File: config.mk
export PLATFORM = asap7
export DESIGN_NAME = mux8to1_scan_ctrl
export DESIGN_NICKNAME = d
export VERILOG_FILES = /design/src/rtl/mux8to1_pkg.sv /design/src/rtl/mux_settle_timer.sv /design/src/rtl/mux8to1_scan_ctrl.sv
export SDC_FILE = /design/constraint.sdc
export NUM_CORES = 1
export LEC_CHECK = 0
export BUFFER_PORTS_ARGS = -buffer_cell BUFx4_ASAP7_75t_R
export CAP_MARGIN = 0
export CORE_UTILIZATION = 45
export CORNER = BC
export DETAILED_ROUTE_END_ITERATION = 8
export PLACE_DENSITY = 0.69
export SLEW_MARGIN = 0
export SYNTH_ARGS = -nofsm -noshare
export SYNTH_HDL_FRONTEND = slang
export SYNTH_SLANG_ARGS = --single-unit
File: constraint.sdc
# times in ps, capacitances in fF
create_clock -name clk -period 160 [get_ports clk]
set_input_delay 8 -clock clk [delete_from_list [all_inputs] [get_ports clk]]
set_output_delay 8 -clock clk [all_outputs]
set_load 5 [all_outputs]
File: src/rtl/mux8to1_pkg.sv
`default_nettype none
// +----------------------------------------------------------------------+
// | Module : mux8to1_pkg                                                 |
// | Desc   : Shared state encoding and defaults for the mux scan stage.  |
// | Rev    : 1.0  initial release                                        |
// +----------------------------------------------------------------------+
package mux8to1_pkg;

    typedef enum logic [1:0] {
        IDLE   = 2'd0,
        SETTLE = 2'd1,
        SAMPLE = 2'd2,
        HOLD   = 2'd3
    } state_t;

    localparam int DEFAULT_SEL_WIDTH = 3;

endpackage : mux8to1_pkg
`default_nettype wire

File: src/rtl/mux_settle_timer.sv
`default_nettype none
// +----------------------------------------------------------------------+
// | Module : mux_settle_timer                                            |
// | Desc   : Loadable down-counter flagging the end of a SELECT settle.  |
// | Rev    : 1.0  initial release                                        |
// +----------------------------------------------------------------------+
module mux_settle_timer #(
    parameter int SETTLE_CYCLES = 1
) (
    input  logic clk,
    input  logic rst,
    input  logic load,
    output logic done
);

    localparam int CW         = (SETTLE_CYCLES > 0) ? $clog2(SETTLE_CYCLES + 1) : 1;
    localparam int C_LOAD_INT = (SETTLE_CYCLES > 0) ? SETTLE_CYCLES - 1 : 0;
    localparam logic [CW-1:0] C_LOAD = CW'(C_LOAD_INT);

    logic [CW-1:0] r_count;

    // Loaded one short: the cycle spent in SAMPLE is the last settle cycle.
    always_ff @(posedge clk) begin
        if (rst) begin
            r_count <= '0;
        end else if (load) begin
            r_count <= C_LOAD;
        end else if (r_count != '0) begin
            r_count <= r_count - 1'b1;
        end
    end

    assign done = (SETTLE_CYCLES == 0) || (r_count == '0);

endmodule : mux_settle_timer
`default_nettype wire

File: src/rtl/mux8to1_scan_ctrl.sv
`default_nettype none
// +----------------------------------------------------------------------+
// | Module : mux8to1_scan_ctrl                                           |
// | Desc   : Steps a mux SELECT, samples DATA_OUT into a parallel word.  |
// | Rev    : 1.0  initial release                                        |
// +----------------------------------------------------------------------+
module mux8to1_scan_ctrl
    import mux8to1_pkg::*;
#(
    parameter int SEL_WIDTH     = DEFAULT_SEL_WIDTH,
    parameter int SETTLE_CYCLES = 1
) (
    input  logic                      clk,
    input  logic                      rst,
    input  logic                      start,
    input  logic                      mux_out,
    output logic [SEL_WIDTH-1:0]      select,
    output logic                      busy,
    output logic                      cap_valid,
    input  logic                      cap_ready,
    output logic [(1<<SEL_WIDTH)-1:0] capture
);

    localparam int N = 1 << SEL_WIDTH;
    localparam logic [SEL_WIDTH-1:0] C_SEL_LAST = '1;
    localparam state_t C_SCAN_ENTRY = (SETTLE_CYCLES == 0) ? SAMPLE : SETTLE;

    state_t         r_state;
    logic [N-1:0]   r_word;
    logic [N-1:0]   w_word_next;
    logic           w_scan_go;
    logic           w_load;
    logic           w_settle_done;

    assign w_scan_go = start && ((r_state == IDLE) || (r_state == HOLD && cap_ready));
    assign w_load    = w_scan_go || (r_state == SAMPLE && select != C_SEL_LAST);

    always_comb begin
        w_word_next         = r_word;
        w_word_next[select] = mux_out;
    end

    mux_settle_timer #(
        .SETTLE_CYCLES (SETTLE_CYCLES)
    ) u_settle_timer (
        .clk  (clk),
        .rst  (rst),
        .load (w_load),
        .done (w_settle_done)
    );

    always_ff @(posedge clk) begin
        if (rst) begin
            r_state   <= IDLE;
            select    <= '0;
            r_word    <= '0;
            capture   <= '0;
            busy      <= 1'b0;
            cap_valid <= 1'b0;
        end else begin
            case (r_state)
                IDLE: begin
                    select <= '0;
                    if (start) begin
                        busy    <= 1'b1;
                        r_state <= C_SCAN_ENTRY;
                    end
                end
                SETTLE: begin
                    if (w_settle_done) begin
                        r_state <= SAMPLE;
                    end
                end
                SAMPLE: begin
                    r_word <= w_word_next;
                    // The last code publishes the word including the bit sampled now.
                    if (select == C_SEL_LAST) begin
                        capture   <= w_word_next;
                        cap_valid <= 1'b1;
                        busy      <= 1'b0;
                        select    <= '0;
                        r_state   <= HOLD;
                    end else begin
                        select  <= select + 1'b1;
                        r_state <= C_SCAN_ENTRY;
                    end
                end
                HOLD: begin
                    if (cap_ready) begin
                        cap_valid <= 1'b0;
                        if (start) begin
                            busy    <= 1'b1;
                            select  <= '0;
                            r_state <= C_SCAN_ENTRY;
                        end else begin
                            r_state <= IDLE;
                        end
                    end
                end
                default: begin
                    r_state <= IDLE;
                end
            endcase
        end
    end

endmodule : mux8to1_scan_ctrl
`default_nettype wire

[Word-level counts from Yosys, hierarchy flattened]
Index checks and enable logic that the tools add are counted.
Word-level totals
  register bits: 24
  input bits: 5
  output and inout port bits: 13
  word-level logic and storage cells: 57
Operators by class
  $add $sub $neg: 2
  magnitude comparators: 2
  eq/ne operators: 10
  muxes and demuxes: 20
  bitwise operators: 1
  reduce and logical (&&, ||, !) cells: 15
Operators with widths (count)
  3-bit AND reduction: 4
  3-bit two-way mux: 3
  3-bit case mux with 3 select lines: 1
  8-bit bitwise mux: 1
  2-bit two-way mux: 4
  2-bit != test (second input constant): 4
  2-bit case mux with 4 select lines: 1
  1-bit two-way mux: 7
  2-bit equality test (second input constant): 2
  1-bit logical AND: 4
  3-bit by 4-bit less-than comparator with 1-bit output (second input constant): 1
  3-bit by 1-bit adder with 3-bit output (second input constant): 1
  1-bit demux with 3-bit select: 1
  3-bit equality test (second input constant): 1
  3-bit by 1-bit >= comparator with 1-bit output (second input constant): 1
  3-bit != test (second input constant): 1
  1-bit case mux with 3 select lines: 1
  3-bit nonzero test: 1
  3-bit OR reduction: 1
  2-bit by 1-bit equality test with 1-bit output (second input constant): 1
  2-bit zero test: 1
  1-bit logical OR: 2
  2-bit by 1-bit != test with 1-bit output (second input constant): 1
  1-bit case mux with 2 select lines: 1
  other kinds (4): 4

[Depth between registers and ports, before layout]
Gate-level depths: netlist of the first run.
  depth after elaboration: 6
  gate-level depth with buffers: 6
  mapped depth without buffers: 4

[Cells and area by module]
Synthesis of the first run repeated with hierarchy kept, for this count alone.
Unflattened totals
  cells, all modules: 125
  area total of the unflattened synthesis: 16.300 um^2
By module, submodules not included
  mux8to1_scan_ctrl: instances 1, cells each 123, area each 15.965 um^2, sequential area each 6.415 um^2
  mux_settle_timer: instances 1, cells each 2, area each 0.335 um^2, sequential area each 0.292 um^2

[Worst setup path after synthesis of the first run]
Ideal clock, no wire load.
  path kind: reg2reg
  start point: register r_state[1]
  end point: register r_word[4]
  library setup time: 15.1 ps
  arrival: 151.3 ps
  required time: 144.9 ps
  setup slack: -6.4 ps
  cell stages (with the launch flop): 6
  buffers on the path: 1
  clock period less this slack: 166.4 ps
  path through: DFFHQNx1 > INVx1 > BUFx2 > AND4x1 > AND3x1 > OA21x2
On the way
  cells in the longest elaborated chain, start to end: 1
Ends and longest elaborated chain
  start, declared: line mux8to1_scan_ctrl.sv:28  | state_t r_state;
  start signal, assigned: line mux8to1_scan_ctrl.sv:54  | r_state <= IDLE;
  start signal, assigned: line mux8to1_scan_ctrl.sv:66  | r_state <= C_SCAN_ENTRY;
  start signal, assigned: line mux8to1_scan_ctrl.sv:71  | r_state <= SAMPLE;
  2-bit equality test: line mux8to1_scan_ctrl.sv:61  | case (r_state)
  end signal, assigned: line mux8to1_scan_ctrl.sv:75  | r_word <= w_word_next;
  end, declared: line mux8to1_scan_ctrl.sv:29  | logic [N-1:0] r_word;
Every way passes these cells.
A chain may end at the register's enable or synchronous reset.

[Worst setup path after layout of the first run]
  start point: register select[0]
  end point: register r_word[2]
On the way
  cells in the longest elaborated chain, start to end: 5
  elaborated cells on any way between the ends: 6
  those cells by class: order compare (2); mux (3); reduce/logical (1)
Ends and longest elaborated chain
  start, declared: line mux8to1_scan_ctrl.sv:17  | output logic [SEL_WIDTH-1:0] select,
  start signal, assigned: line mux8to1_scan_ctrl.sv:84  | select <= select + 1'b1;
  3-bit by 4-bit less-than comparator with 1-bit output (implied by the code) / 3-bit by 1-bit >= comparator with 1-bit output (equally long branches): line mux8to1_scan_ctrl.sv:40  | w_word_next[select] = mux_out;
  1-bit logical AND (implied by the code): line mux8to1_scan_ctrl.sv:40
  1-bit two-way mux (implied by the code): line mux8to1_scan_ctrl.sv:40
  1-bit demux with 3-bit select (*): line mux8to1_scan_ctrl.sv:40
  8-bit bitwise mux (*): line mux8to1_scan_ctrl.sv:40
Every way passes the cells marked *; elsewhere a longest branch is shown, timed or not.

==> key figures, run 1 <==
Synth
  • Cells after Synth: 126
  • Netlist cell types: 24
  • Yosys reg bits: 23
  • Syn Std Cell Area: around 16 µm²
  • Sequential share of the synthesized area: between 40% and 50%
  • Syn_nets: 131
  • Yosys warning count: 1
  • Avg Inst Size Synth: between 0.1 and 0.15 µm²

Critical path
  • CP Capture Type: flip-flop
  • Reg2Reg Depth: 5
  • Launching point of the worst reg2reg path: select[0]
  • Crit path kind: reg2reg
  • Crit path DAT: 178 ps
  • Maximum fanout along the worst path: 7
  • FF-to-FF End: r_word[2]
  • Flop2flop setup slack: 6 ps
  • Critical Path RT: 184 ps
  • Setup crit start kind: flip-flop

Final layout
  • Syn-to-layout area delta: 20.6%
  • NumNets Final: 155
  • Non-Filler Instances: 191
  • Multi-input logic area: 7.76 µm²
  • Fillers: approximately 180
  • Share of cells above drive strength 1: 34.9%
  • Antenna diodes: 0
  • Register area: 6.72 µm²

Detailed routing
  • Wire per inst: around 1.5 µm
  • DRT iter0 DRCs: 6
  • Vias: 1146
  • Routed Antenna Nets: 0
  • # DRC: 0
  • Drt pass-1 iters: 2
  • Via-to-Cell Ratio: 6.00
  • Detailed Route WL: approximately 280 µm

STA
  • Hold Vio Cnt, Final: 0
  • Slew HR: a little under nine tenths
  • Final period util: between 90% and 100%
  • FMAX: 6480 MHz
  • Final Max Tran Viols: 0
  • Final setup vio count: 0
  • Min Tclk post-route: ~150 ps
  • Worst-Margin Slew: 44.9 ps
  • RSZ-0062 raised after global routing: no
  • Setup TNS Final: 0 ps
  • Clock Skews: between 3 and 4 ps

CTS
  • CTS max path bufs: 2
  • Num CTS Buffers: 3
  • Post-cts sizing count: 0
  • Clock Tree Root: BUFx2
  • CTS tree: built
  • H-tree lvl count: 1
  • Clock transition at path regs: 29 ps
  • Num Clock Sinks: 23
  • Post-CTS Setup Inserts: 0
  • Hold Buf Count CTS: 2
  • Worst-skew pair later-pin latency: roughly 36 ps

Global routing
  • Number of global-route vias before repair: 1099
  • Congestion Overflow GR: 0
  • First-pass GRT wire length: 479 µm
  • Tot GR Track Use: around 5.6%
  • Largest net degree at the start of global routing: 15

Worst hold path
  • Hold path start: rst
  • Hold Path Depth: 3
  • Hold EP: r_word[6]
  • Min-delay worst type: in2reg

Power and ir drop
  • Max VDD drop: 5.12 mV
  • P_leak: 12.4 nW
  • Tot Pwr: 369 µW
  • Cell area power density: 18800 nW/µm²

Die
  • DIE HEIGHT: between 8 and 9 µm
  • CORE AREA: 33.7 µm²
  • Die outline area: 64.1 µm²
  • Die width: between 8 and 9 µm
  • IO Count: 18
  • Site row count: 21
  • Starting Density: 48.2%

Placement
  • Final GP Congestion: 0.499
  • # placed instances: 185
  • Port Buffers: 17
  • DPL Wire Length: between 200 and 250 µm

Outcome
  • Status: finished, final reports clean

Flow run
  • Max Cap Violations: 0
-- sequential cells by signal, indices dropped and copies added (netlist names) --
register,cells
u_settle_timer.r_count,1
cap_valid,1
r_word,7
busy,1
r_state,2
select,3
capture,8
-- critical path, stage by stage, from the launching register on --
cell and delay (ps):
DFFHQNx1 43, BUFx3 19, INVx1 16, OR4x1 26
OA211x2 26, AOI211x1 11
-- area by class of cell --
class,count,share of cell area [%]
timing repair buffer,27,13.5
sequential,23,34.3
tap,42,6.25
tie,1,0.223
clock buffer,4,1.49
multi-input combinational,74,39.6
inverter,20,4.62
-- synthesized netlist by cell type --
master    number  area share, %
DFFHQNx1      23             41
INVx1         19            5.1
AOI21x1       12            8.6
AO21x1        10            5.4
NAND2x1        9            4.8
OR3x1          7            3.8
OA211x2        6            4.3
OA21x2         6            3.8
AND3x1         5            2.7
AND4x1         4            2.5
BUFx2          4            1.8
AND2x2         3            1.6
BUFx6f         3            2.7
NOR2x1         3            1.6
AOI211x1       2            2.2
OR5x1          2            1.4
AND5x1         1           0.72
AO31x2         1            1.4
BUFx4f         1           0.72
INVx2          1           0.36
NOR2x2         1           0.90
OA31x2         1            1.3
OR4x1          1           0.63
TIELOx1        1           0.27
-- where the power goes --
group / switching, mW / internal (mW)
clock: 0.0645 / 0.0336
combinational: 0.0269 / 0.0201
sequential: 0.00316 / 0.220
-- per-stage QoR --
step / worst slack [ps] / instance area [µm²] / hold WS, ps / utilization [%]
global route: 1.32 / 19.6 / 3.31 / 58.1
detailed placement: 10.3 / 19.1 / 31.2 / 56.8
global placement: 12.6 / 19.1 / 31.1 / 56.8
finish: 5.70 / 19.6 / 3.82 / 58.1
floorplan: -0.666 / 16.3 / 12.8 / -
CTS: 7.15 / 19.6 / 3.00 / 58.1
-- cells in the final DEF (no fill, tap or decap), types with 4 or more instances in the layout --
| master | count |
|---|---|
| AND3x1 | 5 |
| DFFHQNx1 | 22 |
| OA21x2 | 6 |
| INVx1 | 18 |
| OR3x1 | 7 |
| BUFx2 | 6 |
| AO21x1 | 10 |
| AND4x1 | 4 |
| AOI21x1 | 12 |
| BUFx3 | 7 |
| OA211x2 | 6 |
| BUFx4 | 17 |
| NAND2x1 | 9 |
-- worst max-delay path by stage --
stage / startpoint / to / cells after the start
after global routing: select[0] / r_word[2] / 5
after CTS: select[0] / r_word[2] / 5
after global placement: select[1] / capture[1] / 5
after detailed placement: select[1] / capture[1] / 5
after floorplan: select[1] / r_state[1] / 6
final: select[0] / r_word[2] / 5
-- cell families after synthesis --
| group | count (synthesis) | share of synthesized area, % |
|---|---|---|
| AO/OA/AOI/OAI | 38 | 27.0 |
| AND/OR/NAND/NOR | 36 | 20.7 |
| buffers and inverters | 28 | 10.7 |
| other | 1 | 0.269 |
| flip-flops | 23 | 41.3 |
-- layer usage --
metal	up-vias	routed length, µm	global-route usage [%]
M7	-	0	0
M6	0	0	0
M5	0	7	1.38
M4	13	19	1.70
M3	64	132	10.6
M2	597	119	13.5
M1	472	-	-
No activity file was read; power rests on OpenSTA's default activity.
==> run 2, diff against run 1 <==
--- a/config.mk
+++ b/config.mk
@@ -10,7 +10,7 @@
 export CORE_UTILIZATION = 45
 export CORNER = BC
 export DETAILED_ROUTE_END_ITERATION = 8
-export PLACE_DENSITY = 0.69
+export PLACE_DENSITY = 0.67
 export SLEW_MARGIN = 0
 export SYNTH_ARGS = -nofsm -noshare
 export SYNTH_HDL_FRONTEND = slang
==> constraint.sdc (replaced) <==
# times in ps, capacitances in fF
create_clock -name clk -period 180 [get_ports clk]
set_input_delay 9 -clock clk [delete_from_list [all_inputs] [get_ports clk]]
set_output_delay 9 -clock clk [all_outputs]
set_load 5 [all_outputs]
==> run 2 against run 1 <==
Final cell count down 0.52%. Hold slack better by 0.24 ps. Sequential cell count stayed put. Clock skew is 0.73 ps lower. Sequential power down 11%. Critical path depth shrank 1. Register-to-register slack improved by 14 ps.
==> key figures, run 2 (synthesis gave the netlist of run 1 again) <==
Outcome
  • Status: finished, final reports clean

Die
  • Site row count: 21
  • Die outline area: around 64 µm²
  • CORE AREA: 33.7 µm²
  • Starting Density: 48.2%
  • Die width: 8.01 µm
  • DIE HEIGHT: 8.01 µm
  • IO Count: 18

Critical path
  • Setup crit end: r_word[5]
  • Crit path DAT: about 190 ps
  • Setup crit start kind: flip-flop
  • Worst path slowest cell: DFFHQNx1
  • Crit path kind: reg2reg
  • Critical Path RT: roughly 210 ps
  • FF-to-FF End: r_word[5]
  • Critical Path Start: r_state[1]
  • Launching point of the worst reg2reg path: r_state[1]
  • Worst path depth: 4
  • Flop2flop setup slack: 19 ps
  • Delay-heaviest family, CP: simple AND/OR/NAND/NOR gates
  • Worst path bufs/invs: 1
  • Cell Chain, Critical Path: INVx1 -> NAND2x1 -> OR5x1 -> AOI21x1
  • Maximum fanout along the worst path: 12
  • Reg2Reg Depth: 4
  • CP Capture Type: flip-flop
  • Max incr delay on CP: 42 ps

Power and ir drop
  • Cell area power density: around 17000 nW/µm²
  • P_leak: 12.2 nW
  • Max VDD drop: 4.37 mV

STA
  • Hold Vio Cnt, Final: 0
  • Final period util: 89.3%
  • Final Max Tran Viols: 0
  • Worst-Margin Slew: 63.4 ps
  • Setup TNS Final: 0 ps
  • Fin worst setup slack: 19.3 ps
  • FMAX: 6220 MHz
  • Final setup vio count: 0
  • Clock Skews: 2.89 ps
  • Min Tclk post-route: 161 ps
  • RSZ-0062 raised after global routing: no
  • Slew HR: 80.2%

Final layout
  • Layout Utilization: 57.8%
  • Register area: ~6.7 µm²
  • Antenna diodes: 0
  • Most common cell after layout, fill and taps aside: DFFHQNx1
  • Regs by FF count: capture (8), r_word (7), select (3)
  • NumNets Final: 154
  • Share of cells above drive strength 1: 33.1%
  • Max reg flops: 8
  • Commonest non-fill, non-tap cells in the layout: DFFHQNx1 (23), INVx1 (19), BUFx4 (17)
  • Most flop-heavy register: capture
  • Syn-to-layout area delta: 19.8%
  • Fillers: 183
  • Multi-input logic area: between 7 and 8 µm²

CTS
  • H-tree lvl count: 1
  • Clock transition at path regs: ~28 ps
  • Post-cts sizing count: 0
  • Post-CTS Setup Inserts: 0
  • CTS tree: built
  • Clock Tree Root: BUFx2
  • Num Clock Sinks: 23
  • CTS max path bufs: 2
  • Num CTS Buffers: 3
  • Worst-skew pair later-pin latency: 35 ps

Worst hold path
  • Min-delay worst type: in2reg
  • Hold path start: rst

Detailed routing
  • Wire per inst: roughly 1.4 µm
  • # DRC: 0
  • Routed Antenna Nets: 0
  • DRT iter0 DRCs: 10
  • Drt pass-1 iters: 2
  • Via-to-Cell Ratio: 5.84
  • Detailed Route WL: 265 µm
  • Vias: around 1100

Placement
  • DPL Wire Length: 210 µm
  • Setup slack at placement: 21.6 ps
  • Port Buffers: 17
  • Final GP Congestion: 0.489

Global routing
  • Largest net degree at the start of global routing: 15
  • First-pass GRT wire length: 458 µm
  • Number of global-route vias before repair: 1062
  • Congestion Overflow GR: 0
  • Tot GR Track Use: between 5 and 6%

Flow run
  • Max Cap Violations: 0
run 2: changes by cell type in the layout (fill, tap and decap cells not counted), sizes merged:
| cell | previous run | this run |
|---|---|---|
| BUF | 31 | 30 |
run 2: worst register-to-register path: cells and delay by family (launching register included):
kind,cells,stage delay [ps]
DFF,1,42
AOI/OAI and AO/OA,1,9
buffers and inverters,1,33
and+or+nand+nor,2,67
run 2: per-layer routing:
metal / vias up / routed length (µm) / track usage [%]
M7: - / 0 / 0
M6: 0 / 0 / 0
M5: 0 / 8 / 1.84
M4: 13 / 15 / 1.63
M3: 45 / 129 / 10.8
M2: 582 / 112 / 12.2
M1: 470 / - / -
run 2: worst min path at each step:
stage	end	slack [ps]	cells after the start
3_3_place_gp	r_word[6]	32	2
4_1_cts	r_word[6]	4	3
5_1_grt	r_word[6]	4	3
6_report	r_word[6]	4	3
2_1_floorplan	capture[0]	14	2
3_5_place_dp	r_word[6]	33	2
run 2: what timing repair did:
action                     CTS  global route
hold buffers                 2             0
setup endpoints to repair    0             0
hold endpoints to repair     7             0
run 2: stage by stage:
| step | hold slack, ps | power (mW) | area, µm² | instances |
|---|---|---|---|---|
| 2_1_floorplan | 13.8 | 0.236 | 16.2 | 126 |
| 3_3_place_gp | 32.4 | 0.246 | 19.0 | 184 |
| 3_5_place_dp | 32.6 | 0.246 | 19.0 | 184 |
| 4_1_cts | 3.56 | 0.328 | 19.5 | 190 |
| 5_1_grt | 3.91 | 0.334 | 19.5 | 190 |
| 6_report | 4.06 | 0.327 | 19.5 | 190 |
run 2: final cells by class:
class,count,share of cell area (%)
Tap cell,42,6.29
Clock buffer,4,1.50
Multi-Input combinational cell,74,39.9
Inverter,20,4.57
Timing Repair Buffer,26,13.1
Tie cell,1,0.225
Sequential cell,23,34.5
run 2: where the power goes:
part,internal [mW],switching [mW],leakage [nW]
sequential,0.196,0.00264,3.76
combinational,0.0178,0.0238,8.26
clock,0.0299,0.0575,0.174
==> run 3, diff against run 2 <==
--- a/config.mk
+++ b/config.mk
@@ -11,6 +11,7 @@
 export CORNER = BC
 export DETAILED_ROUTE_END_ITERATION = 8
 export PLACE_DENSITY = 0.67
+export REMOVE_ABC_BUFFERS = 1
 export SLEW_MARGIN = 0
 export SYNTH_ARGS = -nofsm -noshare
 export SYNTH_HDL_FRONTEND = slang
==> run 3 against run 2 <==
Non-clock buffer count did not move. Clock power rose by 38%. First-iteration DRC count rose to 3.2 times the previous value. Register-to-register slack barely moved. Power grew 10%. Critical path type unchanged. Largest cell class unchanged.
==> key figures, run 3 (synthesis gave the netlist of run 1 again) <==
Die
  • IO Count: 18
  • Die width: roughly 8 µm
  • DIE HEIGHT: roughly 8.0 µm
  • Site row count: 21
  • CORE AREA: 33.7 µm²
  • Die outline area: 64.1 µm²
  • Starting Density: 48.2%

Final layout
  • Fillers: 158
  • Share of cells above drive strength 1: 33.1%
  • Max reg flops: 8
  • Commonest non-fill, non-tap cells in the layout: DFFHQNx1 (23), INVx1 (19), BUFx4 (17)
  • Most common cell after layout, fill and taps aside: DFFHQNx1
  • Regs by FF count: capture (8), r_word (7), select (3)
  • Syn-to-layout area delta: 20.5%
  • NumNets Final: 154
  • Final instance area: 19.6 µm²
  • Antenna diodes: 0
  • Most flop-heavy register: capture

Detailed routing
  • M3 WL: 125 µm
  • Via-to-Cell Ratio: 5.84
  • Vias: 1109
  • Drt pass-1 iters: 3
  • Routed Antenna Nets: 0
  • DR WL M4: 14 µm
  • DRT iter0 DRCs: 32
  • Wl on M2: ~110 µm
  • Detailed Route WL: 265 µm
  • Wire per inst: around 1.4 µm
  • # DRC: 0

STA
  • Hold Vio Cnt, Final: 0
  • Final setup vio count: 0
  • Final Max Tran Viols: 0
  • FMAX: 6200 MHz
  • RSZ-0062 raised after global routing: no
  • Fin worst setup slack: 18.8 ps
  • Clock Skews: approximately 3.2 ps
  • Worst-Margin Slew: 64.7 ps
  • Slew HR: 79.8%
  • Min Tclk post-route: ~160 ps
  • Final period util: 89.6%

CTS
  • H-tree lvl count: 1
  • Num Clock Sinks: 23
  • Clock Tree Root: BUFx2
  • Post-CTS Setup Inserts: 0
  • CTS tree: built
  • CTS max path bufs: 2
  • Hold Buf Count CTS: 2
  • Clock transition at path regs: 30 ps
  • Post-cts sizing count: 0
  • Worst-skew pair later-pin latency: between 30 and 40 ps
  • Num CTS Buffers: 3

Power and ir drop
  • Cell area power density: 18500 nW/µm²
  • Max VDD drop: between 4 and 5 mV
  • P_leak: 12.2 nW

Critical path
  • Worst path slowest cell: DFFHQNx1
  • Crit path kind: reg2reg
  • Setup crit start kind: flip-flop
  • Max incr delay on CP: ~42 ps
  • Maximum fanout along the worst path: 12
  • CP Capture Type: flip-flop
  • Cell Chain, Critical Path: INVx1 -> NAND2x1 -> OR5x1 -> AOI21x1
  • Critical Path RT: 206 ps
  • Crit path DAT: 187 ps

Worst hold path
  • Min-delay worst type: in2reg

Global routing
  • First-pass GRT wire length: 451 µm
  • Tot GR Track Use: 5.38%
  • Congestion Overflow GR: 0
  • Largest net degree at the start of global routing: 15
  • Number of global-route vias before repair: approximately 1000

Placement
  • Port Buffers: 17
  • Final GP Congestion: between 0.4 and 0.5
  • DPL Wire Length: 206 µm
  • Placed cell area: ~19 µm²
  • Setup slack at placement: 21.4 ps

Outcome
  • Status: finished, final reports clean

Flow run
  • Max Cap Violations: 0
## run 3: cell types whose count changed in the layout (fill, tap and decap cells not counted)
cell    change
BUFx6f      -1
BUFx2       -1
BUFx3       +1
BUFx12      +1
## run 3: stage by stage
stage          hold slack, ps  util [%]  power, mW  setup TNS (ps)  cells
3_3_place_gp             32.0      56.3      0.246               0    184
3_5_place_dp             32.7      56.3      0.247               0    184
5_1_grt                  2.36      58.1      0.370               0    190
2_1_floorplan            3.73         -      0.232           -1.52    118
4_1_cts                  2.59      58.1      0.363               0    190
6_report                 2.07      58.1      0.361               0    190
## run 3: where the power goes
| group | internal (mW) | switching [mW] |
|---|---|---|
| Clock | 0.0605 | 0.0609 |
| Combinational | 0.0178 | 0.0228 |
| Sequential | 0.196 | 0.00363 |
## run 3: area by class of cell
class                           instances  area, µm²  area share, %
Tap cell                               42       1.22           6.26
Sequential cell                        23       6.71           34.3
Clock buffer                            4      0.452           2.31
Inverter                               20      0.889           4.55
Timing Repair Buffer                   26       2.49           12.7
Multi-Input combinational cell         74       7.76           39.6
Tie cell                                1     0.0437          0.224
## run 3: path summary, 6_finish.rpt
kind,cells after the start,endpoint,slack (ps),startpoint
worst min-delay path,3,capture[7],2,rst
worst min register to register,1,capture[3],36,r_word[3]
worst max register to register,4,r_word[5],19,r_state[1]
worst max-delay path,4,r_word[5],19,r_state[1]
## run 3: worst max-delay path: cells and delay by family (launching register included)
kind / cells / cell delay [ps]
compound gates: 1 / 9
buf+inv: 1 / 33
simple gates: 2 / 66
flops: 1 / 42
## run 3: layer usage
layer / track usage, % / share of wire, %
M4: 1.57 / 5.3
M6: 0 / 0
M5: 2.24 / 4.2
M3: 10.2 / 47
M7: 0 / 0
M2: 12.4 / 43
